**src/rtl/adder_pkg.sv**
```systemverilog
// Shared types and golden model for the parallel-adder self-test sequencer.
package adder_pkg;

  localparam int WIDTH_DEF = 3;
  localparam int VEC_W     = 2*WIDTH_DEF+1;

  typedef enum logic [1:0] {
    IDLE = 2'd0,
    RUN  = 2'd1,
    DONE = 2'd2
  } state_t;

  // Operands arrive zero-extended to 32 bits so one function serves any WIDTH < 32.
  function automatic logic [32:0] golden_sum(input logic [31:0] a,
                                             input logic [31:0] b,
                                             input logic        cin);
    return {1'b0, a} + {1'b0, b} + {32'd0, cin};
  endfunction

endpackage

```
**src/rtl/adder_operand_sequencer_hold_counter.sv**
```systemverilog
// Per-vector hold prescaler: counts 0..MAX_COUNT-1 while enabled and flags the last cycle.
module hold_counter #(
  parameter int MAX_COUNT = 1000
) (
  input  logic clk,
  input  logic rst,
  input  logic i_en,
  input  logic i_clr,
  output logic o_last
);

  localparam int CNT_W = (MAX_COUNT > 1) ? $clog2(MAX_COUNT) : 1;
  localparam logic [CNT_W-1:0] LAST = CNT_W'(MAX_COUNT-1);

  logic [CNT_W-1:0] r_cnt;
  logic             w_last;

  // The pulse is qualified by enable so a paused last cycle never samples.
  assign w_last = i_en && (r_cnt == LAST);
  assign o_last = w_last;

  always_ff @(posedge clk) begin
    if (rst || i_clr) begin
      r_cnt <= '0;
    end else if (i_en) begin
      r_cnt <= w_last ? '0 : r_cnt + 1'b1;
    end
  end

endmodule

```
**src/rtl/adder_operand_sequencer.sv**
```systemverilog
// Sweeps {A,B,Cin} over every combination, holds each for MAX_COUNT clocks and
// checks the adder's registered {Cout,Sum} against the golden sum.
module adder_operand_sequencer
  import adder_pkg::*;
#(
  parameter int MAX_COUNT = 1000,
  parameter int WIDTH     = WIDTH_DEF
) (
  input  logic               clk,
  input  logic               rst,
  input  logic               start,
  input  logic               pause,
  output logic [WIDTH-1:0]   A,
  output logic [WIDTH-1:0]   B,
  output logic               Cin,
  input  logic [WIDTH-1:0]   Sum,
  input  logic               Cout,
  output logic               busy,
  output logic               done,
  output logic               pass,
  output logic [7:0]         err_count,
  output logic [2*WIDTH:0]   first_err_vec
);

  localparam int VW = 2*WIDTH+1;

  state_t          r_state, w_state_nxt;
  logic [VW-1:0]   r_vec, w_vec_nxt;
  logic [VW-1:0]   r_ops, w_ops_nxt;
  logic [7:0]      r_err, w_err_nxt;
  logic [VW-1:0]   r_first, w_first_nxt;
  logic            r_has_err, w_has_err_nxt;
  logic            r_busy, w_busy_nxt;
  logic            r_done, w_done_nxt;
  logic            r_pass, w_pass_nxt;

  logic            w_start_acc;
  logic            w_cnt_en;
  logic            w_last;
  logic            w_sweep_end;
  logic            w_match;
  logic [32:0]     w_gold;
  logic [32:0]     w_obs;

  assign w_start_acc = start && ((r_state == IDLE) || (r_state == DONE));
  assign w_cnt_en    = (r_state == RUN) && !pause;
  assign w_sweep_end = w_last && (r_vec == '1);

  hold_counter #(
    .MAX_COUNT (MAX_COUNT)
  ) u_hold (
    .clk    (clk),
    .rst    (rst),
    .i_en   (w_cnt_en),
    .i_clr  (w_start_acc),
    .o_last (w_last)
  );

  // Compare against the operands actually presented to the adder.
  assign w_gold  = golden_sum(32'(r_ops[WIDTH+1 +: WIDTH]), 32'(r_ops[1 +: WIDTH]), r_ops[0]);
  assign w_obs   = 33'({Cout, Sum});
  assign w_match = (w_gold == w_obs);

  always_ff @(posedge clk) begin
    if (rst) begin
      r_state <= IDLE;
    end else begin
      r_state <= w_state_nxt;
    end
  end

  always_comb begin
    w_state_nxt = r_state;
    case (r_state)
      IDLE:    if (start) w_state_nxt = RUN;
      RUN:     if (w_sweep_end) w_state_nxt = DONE;
      DONE:    if (start) w_state_nxt = RUN;
      default: w_state_nxt = IDLE;
    endcase
  end

  always_comb begin
    w_vec_nxt     = r_vec;
    w_err_nxt     = r_err;
    w_first_nxt   = r_first;
    w_has_err_nxt = r_has_err;
    if (w_start_acc) begin
      w_vec_nxt     = '0;
      w_err_nxt     = '0;
      w_first_nxt   = '0;
      w_has_err_nxt = 1'b0;
    end else if (w_last) begin
      // The final vector is not wrapped; the index rests at all-ones in DONE.
      if (!w_sweep_end) w_vec_nxt = r_vec + 1'b1;
      if (!w_match) begin
        if (r_err != 8'hFF) w_err_nxt = r_err + 8'd1;
        if (!r_has_err) begin
          w_first_nxt   = r_vec;
          w_has_err_nxt = 1'b1;
        end
      end
    end
    w_ops_nxt  = (w_state_nxt == RUN) ? w_vec_nxt : '0;
    w_busy_nxt = (r_state == RUN);
    w_done_nxt = (r_state == DONE) && !start;
    w_pass_nxt = w_done_nxt && (r_err == 8'd0);
  end

  always_ff @(posedge clk) begin
    if (rst) begin
      r_vec     <= '0;
      r_ops     <= '0;
      r_err     <= '0;
      r_first   <= '0;
      r_has_err <= 1'b0;
      r_busy    <= 1'b0;
      r_done    <= 1'b0;
      r_pass    <= 1'b0;
    end else begin
      r_vec     <= w_vec_nxt;
      r_ops     <= w_ops_nxt;
      r_err     <= w_err_nxt;
      r_first   <= w_first_nxt;
      r_has_err <= w_has_err_nxt;
      r_busy    <= w_busy_nxt;
      r_done    <= w_done_nxt;
      r_pass    <= w_pass_nxt;
    end
  end

  assign A             = r_ops[WIDTH+1 +: WIDTH];
  assign B             = r_ops[1 +: WIDTH];
  assign Cin           = r_ops[0];
  assign busy          = r_busy;
  assign done          = r_done;
  assign pass          = r_pass;
  assign err_count     = r_err;
  assign first_err_vec = r_first;

endmodule

```
**config.mk**
```make
export PLATFORM = asap7
export DESIGN_NAME = adder_operand_sequencer
export DESIGN_NICKNAME = d
export VERILOG_FILES = /design/src/rtl/adder_pkg.sv /design/src/rtl/adder_operand_sequencer_hold_counter.sv /design/src/rtl/adder_operand_sequencer.sv
export SDC_FILE = /design/constraint.sdc
export NUM_CORES = 1
export LEC_CHECK = 0
export BUFFER_PORTS_ARGS = -buffer_cell BUFx2_ASAP7_75t_R
export CAP_MARGIN = 20
export CORE_ASPECT_RATIO = 1.5
export CORE_UTILIZATION = 44
export CORNER = BC
export CTS_CLUSTER_SIZE = 8
export DETAILED_ROUTE_END_ITERATION = 10
export PLACE_DENSITY = 0.65
export SYNTH_ARGS = -nofsm -noshare
export SYNTH_HDL_FRONTEND = slang
export SYNTH_SLANG_ARGS = --single-unit
```
**constraint.sdc**
```tcl
# times in ps, capacitances in fF
create_clock -name clk -period 660 [get_ports clk]
set_input_delay 132 -clock clk [delete_from_list [all_inputs] [get_ports clk]]
set_output_delay 132 -clock clk [all_outputs]
set_load 0.5 [all_outputs]
```
==> summary.txt, run 1 <==
Status
  • Outcome: complete, no violations

Clock network
  • Cts bufs inserted: 5
  • Max clock buf depth: 2
  • Number of buffers added for setup after CTS: 0
  • Latest clock arrival within the worst-skew pair: 42 ps
  • Hold-fix buffers, CTS: 0
  • Sinks on the clock net: 45
  • CTS Root Cell: BUFx2_ASAP7_75t_R
  • Clk slew on worst S/H paths: 31 ps
  • CTS tree: built
  • Quantity of gates resized following cts: 0
  • H-tree levels: 2

Route
  • WL M4: 43 um
  • DRT M2 WL: 196 um
  • Number of iterations in the first detailed-routing pass: 4
  • Count of vias placed by the detailed router: 2221
  • Length of routed M3 wiring: 311 um
  • Remaining antenna violation count: 0
  • Routed length per placed instance: 1.63 um
  • Post-route DRC violation count: 0
  • Initial DRC count: 55
  • Routed wire length: 570 um
  • Via-to-Cell Ratio: 6.36

Hold path
  • HP Class: flip-flop to flip-flop
  • Number of cells traversed by the worst hold path: 1

Synth
  • Synth top area share: 0.399
  • Post-synthesis async set-or-reset flop share: 0
  • Dominant register cell in the synthesized netlist: DFFHQNx1_ASAP7_75t_R
  • Most frequently used cell type in the post-synthesis netlist: DFFHQNx1_ASAP7_75t_R
  • Gate Count Post-Synth: 246
  • Share of the yosys chip area belonging to registers: 0.399
  • Number of register bits inferred by synthesis: 45
  • Top cell types by occurrence after synthesis: 45 x DFFHQNx1_ASAP7_75t_R, 32 x INVx1_ASAP7_75t_R, 17 x OR3x1_ASAP7_75t_R, 16 x OA21x2_ASAP7_75t_R, 14 x AND4x1_ASAP7_75t_R
  • Area contributors post-synth: DFFHQNx1_ASAP7_75t_R 40%, OA21x2_ASAP7_75t_R 5.0%, OR3x1_ASAP7_75t_R 4.5%, AND4x1_ASAP7_75t_R 4.3%, INVx1_ASAP7_75t_R 4.3%
  • Mean area per synthesized cell: 0.134 um^2
  • Library cell occupying the most area in the post-synthesis netlist: DFFHQNx1_ASAP7_75t_R
  • Synthesized area: 32.9 um^2
  • Synth warnings: 1
  • Number of distinct standard cells referenced by the synthesized netlist: 31
  • Synthesized netlist net count: 256

Layout
  • Flip-flop and latch area: 13.1 um^2
  • Final net count: 282
  • Fraction of layout instances using a drive strength above 1: 0.308
  • Multi-input combinational cell area: 17.1 um^2
  • Layout area overhead: 13.1%
  • Fillers: 401
  • Antenna Diode Count: 0

Worst setup path
  • Arrival time reported for the critical path endpoint: 332 ps
  • Critical Path Fanout Max: 19
  • Worst Setup Path Type: primary input to flip-flop
  • Endpoint type of the worst setup path: flip-flop
  • CP Launch Type: primary input
  • Data required, critical path: 693 ps
  • Depth of the worst register-to-register path: 8

Timing
  • Final Max Tran Viols: 0
  • Setup slack after layout: 360 ps
  • Setup violations, final: 0
  • Timing-limited maximum frequency: 3340 MHz
  • Final period util: 0.454
  • Headroom to the max-slew limit: 0.666
  • Minimum clock period after layout: 300 ps
  • Final Skew: 3.71 ps
  • Unrepaired setup endpoints after global routing: false
  • Worst Tran Pin Value: 107 ps
  • Final hold viol count: 0
  • Final total negative setup slack: 0 ps

Power
  • Power per cell area: 4880 nW/um^2
  • Leakage power of the design: 0.0214 uW
  • VDD IR max: 1.52 mV

Placement
  • Number of buffers added on ports: 32
  • RD Place Congestion: 0.504
  • Pre-CTS worst setup slack: 313 ps
  • DP HPWL: 419 um

Floorplan
  • Die X-Extent: 9.06 um
  • Count of boundary I/O pins: 33
  • Effective utilization at floorplan: 0.456
  • Floorplan core area: 72.0 um^2
  • Core Rows: 38
  • Die footprint: 114 um^2
  • Die Height: 12.6 um

Global routing
  • Wire length of the first global-routing pass: 931 um
  • Via count of the first global-routing pass: 2119
  • Total congestion overflow: 0
  • GRT Total Usage: 0.0631
  • Maximum number of pins on one net before global-route repair: 23

Flow run
  • Max_cap viols: 0
-- cells by family (layout without fill, tap and decap cells) --
logic type,after synthesis,after routing,share of synthesized area
adder cells (fa/ha/maj),2,2,0.0124
AND/OR/NAND/NOR,100,100,0.297
buffers and inverters,45,72,0.0798
AO/OA/AOI/OAI,44,44,0.163
flip-flops,45,45,0.399
XOR/XNOR,10,10,0.0488
-- routing by layer --
layer / vias to the layer above / global-route usage / share of wire
M2: 1195 / 0.121 / 0.34
M7: - / 0 / 0
M6: 0 / 0 / 0
M3: 83 / 0.139 / 0.55
M5: 0 / 0.0238 / 0.032
M4: 25 / 0.0216 / 0.075
M1: 918 / - / -
-- path summary, 6_finish.rpt --
| check | startpoint | to | slack [ps] |
|---|---|---|---|
| setup / recovery | pause | err_count[1] | 360 |
| hold / removal | first_err_vec[2] | first_err_vec[2] | 41 |
| setup reg to reg | r_ops[1] | first_err_vec[3] | 371 |
| hold reg to reg | first_err_vec[2] | first_err_vec[2] | 41 |
-- sequential cells by signal (all words and copies together), names as in the netlist, 2 cells and up --
register,count
r_state,2
u_hold.r_cnt,10
r_vec,7
first_err_vec,7
r_ops,7
err_count,8
-- through the flow --
step / util / cell area [um^2] / hold slack [ps] / total power, uW / std cells
after floorplan: - / 32.9 / 39.0 / 114 / 246
after global placement: 0.503 / 36.2 / 40.1 / 116 / 341
after detailed placement: 0.503 / 36.2 / 40.3 / 116 / 341
after CTS: 0.516 / 37.2 / 41.8 / 183 / 349
after global routing: 0.516 / 37.2 / 43.7 / 186 / 349
final: 0.516 / 37.2 / 41.5 / 182 / 349
-- placed cells by master (no fill, tap or decap) --
cell type             instances
OR3x1_ASAP7_75t_R            17
NOR2x1_ASAP7_75t_R            9
AOI21x1_ASAP7_75t_R           4
AO32x1_ASAP7_75t_R            1
OR2x2_ASAP7_75t_R             6
AND5x1_ASAP7_75t_R            4
BUFx2_ASAP7_75t_R            37
BUFx24_ASAP7_75t_R            1
AND4x1_ASAP7_75t_R           14
INVx3_ASAP7_75t_R             1
BUFx4f_ASAP7_75t_R            1
NOR3x1_ASAP7_75t_R            4
AO22x1_ASAP7_75t_R            1
XOR2x2_ASAP7_75t_R            8
OR5x1_ASAP7_75t_R             7
NAND2x1_ASAP7_75t_R           7
OA21x2_ASAP7_75t_R           16
OA211x2_ASAP7_75t_R           2
OAI21x1_ASAP7_75t_R           8
DFFHQNx1_ASAP7_75t_R         45
AOI211x1_ASAP7_75t_R          7
AND2x2_ASAP7_75t_R            9
FAx1_ASAP7_75t_R              2
OR4x2_ASAP7_75t_R             1
AND3x1_ASAP7_75t_R           10
AO221x1_ASAP7_75t_R           1
OR4x1_ASAP7_75t_R            12
XNOR2x2_ASAP7_75t_R           2
AOI221x1_ASAP7_75t_R          1
AO21x1_ASAP7_75t_R            3
INVx1_ASAP7_75t_R            32
-- critical path: stages --
cell and delay [ps]:
BUFx2_ASAP7_75t_R 15, OR5x1_ASAP7_75t_R 72, NOR2x1_ASAP7_75t_R 57, AND5x1_ASAP7_75t_R 37, OA21x2_ASAP7_75t_R 16
-- power breakdown --
part	switching, uW	leakage, uW	internal [uW]	total, uW
registers	0.507	0.00742	103	103
logic	5.27	0.0131	3.14	8.42
clock network	35.1	0.000810	35.0	70.1
-- final cells by class --
type	count	share of cell area
clock buffers	7	0.0247
flip-flops and latches	45	0.353
multi-input cells	156	0.461
repair buffers	32	0.0627
clock inverters	1	0.00196
inverters	32	0.0376
well taps	76	0.0596
Note: power is estimated with default switching activity, not from simulation.
==> run 2, diff against run 1 <==
==> constraint.sdc (replaced) <==
# times in ps, capacitances in fF
create_clock -name clk -period 276 [get_ports clk]
set_input_delay 55.2 -clock clk [delete_from_list [all_inputs] [get_ports clk]]
set_output_delay 55.2 -clock clk [all_outputs]
set_load 0.5 [all_outputs]
==> run 2 against run 1 <==
Effect of this change: clock skew up 1.0 ps; power is 110% higher; clock power up 73%; largest power group unchanged; sequential cell count is the same; core utilization grew 0.22 points; register-to-register slack worse by 360 ps.
==> summary.txt, run 2 (same netlist as run 1, synthesis figures left out) <==
Status
  • Outcome: complete, no violations

Clock network
  • Clk slew on worst S/H paths: 33 ps
  • Hold-fix buffers, CTS: 0
  • Latest clock arrival within the worst-skew pair: 43 ps
  • Max clock buf depth: 2
  • Number of buffers added for setup after CTS: 0
  • CTS tree: built
  • H-tree levels: 2
  • Quantity of gates resized following cts: 0
  • Cts bufs inserted: 5
  • Sinks on the clock net: 45
  • CTS Root Cell: BUFx2_ASAP7_75t_R

Layout
  • Fillers: 406
  • Top register by number of flip-flops: u_hold.r_cnt
  • Layout Cell Area excl Fill: 37.4 um^2
  • Antenna Diode Count: 0
  • Final net count: 287
  • Filler-free cell count of the finished design: 354
  • Multi-input combinational cell area: 17.2 um^2
  • Commonest cells after routing, fill and taps aside: 45 x DFFHQNx1_ASAP7_75t_R, 37 x BUFx2_ASAP7_75t_R, 32 x INVx1_ASAP7_75t_R
  • Max reg flops: 10
  • Layout area overhead: 13.6%
  • Most common cell after layout, fill and taps aside: DFFHQNx1_ASAP7_75t_R
  • Fraction of layout instances using a drive strength above 1: 0.320
  • Flip-flop and latch area: 13.1 um^2

Global routing
  • Maximum number of pins on one net before global-route repair: 23
  • Via count of the first global-routing pass: 2194
  • Wire length of the first global-routing pass: 955 um
  • Total congestion overflow: 0
  • GRT Total Usage: 0.0650

Timing
  • Setup violations, final: 0
  • Final Max Tran Viols: 0
  • Headroom to the max-slew limit: 0.655
  • Timing-limited maximum frequency: 3740 MHz
  • Minimum clock period after layout: 267 ps
  • Worst Tran Pin Value: 111 ps
  • Setup slack after layout: 8.75 ps
  • Final period util: 0.968
  • Final hold viol count: 0
  • Final Skew: 4.74 ps

Route
  • Post-route DRC violation count: 0
  • Routed wire length: 595 um
  • Initial DRC count: 24
  • Remaining antenna violation count: 0
  • Count of vias placed by the detailed router: 2300
  • Number of iterations in the first detailed-routing pass: 4
  • Routed length per placed instance: 1.68 um
  • Via-to-Cell Ratio: 6.50

Placement
  • Post-Place Cells: 345
  • Number of buffers added on ports: 32
  • DP HPWL: 437 um
  • Dpl cell area: 36.6 um^2
  • RD Place Congestion: 0.521
  • Pre-CTS worst setup slack: 1.91 ps

Power
  • Part of the total power dissipated in sequential elements: 0.634
  • VDD IR max: 2.49 mV
  • Part of the total power dissipated in combinational logic: 0.054
  • Clock power share: 0.311
  • Power per cell area: 10400 nW/um^2
  • Internal Dissipation: 286 uW
  • Sw frac: 0.264
  • Net switching power of the design: 103 uW
  • Leakage power of the design: 0.0217 uW

Worst setup path
  • Critical Path Fanout Max: 7
  • CP Launch Type: flip-flop
  • Endpoint type of the worst setup path: flip-flop
  • Worst Setup Path Type: flip-flop to flip-flop
  • Arrival time reported for the critical path endpoint: 297 ps
  • Data required, critical path: 306 ps

Floorplan
  • Effective utilization at floorplan: 0.456
  • Die Height: 12.6 um
  • Die footprint: 114 um^2
  • Die X-Extent: 9.06 um
  • Floorplan core area: 72.0 um^2
  • Count of boundary I/O pins: 33
  • Core Rows: 38

Hold path
  • HP Class: primary input to flip-flop

Flow run
  • Max_cap viols: 0
-- run 2: path summary, 6_finish.rpt --
| check | from | to | slack, ps | cells past startpoint |
|---|---|---|---|---|
| setup / recovery | r_ops[4] | err_count[0] | 9 | 8 |
| hold / removal | pause | u_hold.r_cnt[0] | 32 | 3 |
| setup reg to reg | r_ops[4] | err_count[0] | 9 | 8 |
| hold reg to reg | first_err_vec[0] | first_err_vec[0] | 42 | 1 |
-- run 2: power by group through the flow --
stage | clock network (uW) | logic (uW) | registers (uW)
6_report | 121 | 21.1 | 247
5_1_grt | 130 | 22.2 | 247
4_1_cts | 124 | 20.5 | 247
3_5_place_dp | 0 | 20.5 | 256
3_3_place_gp | 0 | 20.4 | 256
2_1_floorplan | 0 | 16.3 | 256
-- run 2: per-layer routing --
metal,GRT usage,routed length (um),up-vias
M1,-,-,931
M2,0.120,201,1250
M3,0.144,334,95
M4,0.0231,38,24
M5,0.0270,20,0
M6,0,0,0
M7,0,0,-
-- run 2: critical path: stages, from the launching register on --
cell,delay [ps]
DFFHQNx1_ASAP7_75t_R,40
INVx1_ASAP7_75t_R,12
FAx1_ASAP7_75t_R,30
FAx1_ASAP7_75t_R,49
OR2x2_ASAP7_75t_R,26
AO221x1_ASAP7_75t_R,26
OR4x2_ASAP7_75t_R,40
AND4x1_ASAP7_75t_R,19
NOR3x1_ASAP7_75t_R,10
-- run 2: through the flow --
stage                     power (uW)  hold WS, ps  setup TNS, ps  utilization
after floorplan                  273         39.0              0            -
after global placement           277         40.2              0        0.507
after detailed placement         277         40.3              0        0.507
after CTS                        391         30.5              0        0.516
after global routing             399         29.8        -0.0898        0.519
final                            389         31.5              0        0.519
-- run 2: area by class of cell --
cell class | instances | share of cell area
well taps | 76 | 0.0593
inverters | 32 | 0.0375
repair buffers | 36 | 0.0734
clock buffers | 5 | 0.00976
multi-input cells | 157 | 0.462
flip-flops and latches | 45 | 0.351
clock inverters | 3 | 0.00703
==> run 3, diff against run 2 <==
--- a/config.mk
+++ b/config.mk
@@ -8,11 +8,10 @@
 export BUFFER_PORTS_ARGS = -buffer_cell BUFx2_ASAP7_75t_R
 export CAP_MARGIN = 20
 export CORE_ASPECT_RATIO = 1.5
-export CORE_UTILIZATION = 44
+export CORE_UTILIZATION = 40
 export CORNER = BC
 export CTS_CLUSTER_SIZE = 8
 export DETAILED_ROUTE_END_ITERATION = 10
-export PLACE_DENSITY = 0.65
 export SYNTH_ARGS = -nofsm -noshare
 export SYNTH_HDL_FRONTEND = slang
 export SYNTH_SLANG_ARGS = --single-unit
==> run 3 against run 2 <==
Effect of this change: clock-buffer cell count increased by 2; die area increased by 8.1%; worst setup slack improved by 1.2 ps; fmax increased by 0.44%; wire length decreased by 1.2%; cell count increased by 0.85%; critical path depth unchanged; via count decreased by 3.9%.
==> summary.txt, run 3 (same netlist as run 1, synthesis figures left out) <==
Clock network
  • H-tree levels: 2
  • CTS tree: built
  • Clk slew on worst S/H paths: 21 ps
  • CTS Root Cell: BUFx4_ASAP7_75t_R
  • Latest clock arrival within the worst-skew pair: 44 ps
  • Cts bufs inserted: 5
  • Sinks on the clock net: 45
  • Number of buffers added for setup after CTS: 0
  • Max clock buf depth: 2
  • Hold-fix buffers, CTS: 0

Timing
  • Final period util: 0.964
  • Final Skew: 3.16 ps
  • Setup slack after layout: 9.93 ps
  • Final total negative setup slack: 0 ps
  • Unrepaired setup endpoints after global routing: false
  • Setup violations, final: 0
  • Minimum clock period after layout: 266 ps
  • Worst Tran Pin Value: 87.9 ps
  • Final hold viol count: 0
  • Final Max Tran Viols: 0
  • Timing-limited maximum frequency: 3760 MHz
  • Headroom to the max-slew limit: 0.725

Worst setup path
  • Crit Reg-Reg Endpoint: err_count[0]
  • Depth of the worst register-to-register path: 8
  • Worst Setup Path Type: flip-flop to flip-flop
  • Arrival time reported for the critical path endpoint: 297 ps
  • Timing endpoint of the critical path: err_count[0]
  • Worst setup slack for register-to-register paths: 10 ps
  • Data required, critical path: 307 ps
  • Critical R2R Launch: r_ops[1]
  • Endpoint type of the worst setup path: flip-flop
  • Critical Path Fanout Max: 13
  • CP Launch Type: flip-flop
  • Max stage delay cell, worst path: FAx1_ASAP7_75t_R
  • Crit-path most repeated cell: FAx1_ASAP7_75t_R
  • Cells traversed along the worst timing path: INVx1 -> FAx1 -> FAx1 -> OR2x2 -> AO221x1 -> OR4x2 -> AND4x1 -> NOR3x1
  • Critical Path Max Stage Delay: 50 ps
  • Critical path launch point: r_ops[1]

Placement
  • RD Place Congestion: 0.533
  • Pre-CTS worst setup slack: 3.44 ps
  • DP HPWL: 442 um
  • Number of buffers added on ports: 32

Route
  • Initial DRC count: 31
  • Count of vias placed by the detailed router: 2210
  • Routed length per placed instance: 1.65 um
  • Via-to-Cell Ratio: 6.19
  • Number of iterations in the first detailed-routing pass: 3
  • Post-route DRC violation count: 0
  • Remaining antenna violation count: 0
  • Routed wire length: 588 um

Power
  • Power per cell area: 12500 nW/um^2
  • Leakage power of the design: 0.0223 uW
  • VDD IR max: 4.64 mV

Hold path
  • HP Class: primary input to flip-flop

Global routing
  • GRT Total Usage: 0.0612
  • Wire length of the first global-routing pass: 970 um
  • Total congestion overflow: 0
  • Via count of the first global-routing pass: 2162
  • Maximum number of pins on one net before global-route repair: 16
  • GRT M2 Usage: 0.120
  • M4 layer usage reported by global route: 0.0217
  • Global-route M3 utilization: 0.135
  • Most utilized layer in the global route result: M3

Layout
  • Most common cell after layout, fill and taps aside: DFFHQNx1_ASAP7_75t_R
  • Layout area overhead: 15.7%
  • Antenna Diode Count: 0
  • Top register by number of flip-flops: u_hold.r_cnt
  • Final net count: 286
  • Max reg flops: 10
  • Fraction of layout instances using a drive strength above 1: 0.321
  • Commonest cells after routing, fill and taps aside: 45 x DFFHQNx1_ASAP7_75t_R, 32 x INVx1_ASAP7_75t_R, 32 x BUFx2_ASAP7_75t_R

Floorplan
  • Effective utilization at floorplan: 0.415
  • Die X-Extent: 9.40 um
  • Core Rows: 40
  • Die footprint: 123 um^2
  • Die Height: 13.1 um
  • Floorplan core area: 79.3 um^2
  • Count of boundary I/O pins: 33

Flow run
  • Max_cap viols: 0

Status
  • Outcome: complete, no violations
-- run 3: cell types whose count changed in the layout (fill, tap and decap cells not counted) --
| cell | change |
|---|---|
| INVx3_ASAP7_75t_R | -2 |
| BUFx12_ASAP7_75t_R | +1 |
| BUFx24_ASAP7_75t_R | +1 |
| BUFx2_ASAP7_75t_R | -5 |
| OR4x1_ASAP7_75t_R | -1 |
| BUFx4_ASAP7_75t_R | +5 |
-- run 3: final cells by class --
type,count,area (um^2)
clock inverters,1,0.117
inverters,32,1.40
repair buffers,36,2.74
multi-input cells,156,17.1
fillers,418,41.3
clock buffers,7,1.18
well taps,80,2.33
flip-flops and latches,45,13.1
-- run 3: how the worst min path moves through the flow --
stage,start,end,slack [ps],cells past startpoint
2_1_floorplan,first_err_vec[0],first_err_vec[0],39,1
3_3_place_gp,first_err_vec[2],first_err_vec[2],40,1
3_5_place_dp,first_err_vec[5],first_err_vec[5],40,1
4_1_cts,pause,u_hold.r_cnt[0],30,3
5_1_grt,pause,u_hold.r_cnt[0],29,3
6_report,pause,u_hold.r_cnt[0],31,3
-- run 3: repair_timing --
item                                    4_1_cts  5_1_grt
gates resized for setup                       0        1
endpoints found under the setup margin        0       13
endpoints found under the hold margin         0        0
-- run 3: stage by stage --
step	power [uW]	instances	cell area, um^2	util	hold WS (ps)
global route	487	357	38.0	0.480	29.4
detailed placement	278	349	36.7	0.463	40.4
finish	477	357	38.0	0.480	30.9
global placement	278	349	36.7	0.463	40.2
floorplan	273	246	32.9	-	39.0
CTS	479	357	38.0	0.479	30.3
-- run 3: critical path, delay by kind of cell, from the launching register on --
| family | cells | cell delay [ps] |
|---|---|---|
| AND/OR/NAND/NOR | 4 | 99 |
| buffers and inverters | 1 | 12 |
| AO/OA/AOI/OAI | 1 | 22 |
| flip-flops | 1 | 38 |
| adder cells (fa/ha/maj) | 2 | 80 |
-- run 3: per-layer routing --
layer  share of wire  vias to the layer above  wire, um
M3              0.53                       68       311
M2              0.37                     1190       220
M4             0.063                       26        37
M7                 0                        -         0
M1                 -                      926         -
M6                 0                        0         0
M5             0.032                        0        19
-- run 3: where the power goes --
group	internal (uW)	switching [uW]	total, uW
registers	245	1.26	246
logic	8.39	12.7	21.1
clock network	119	89.9	209
total	373	104	477
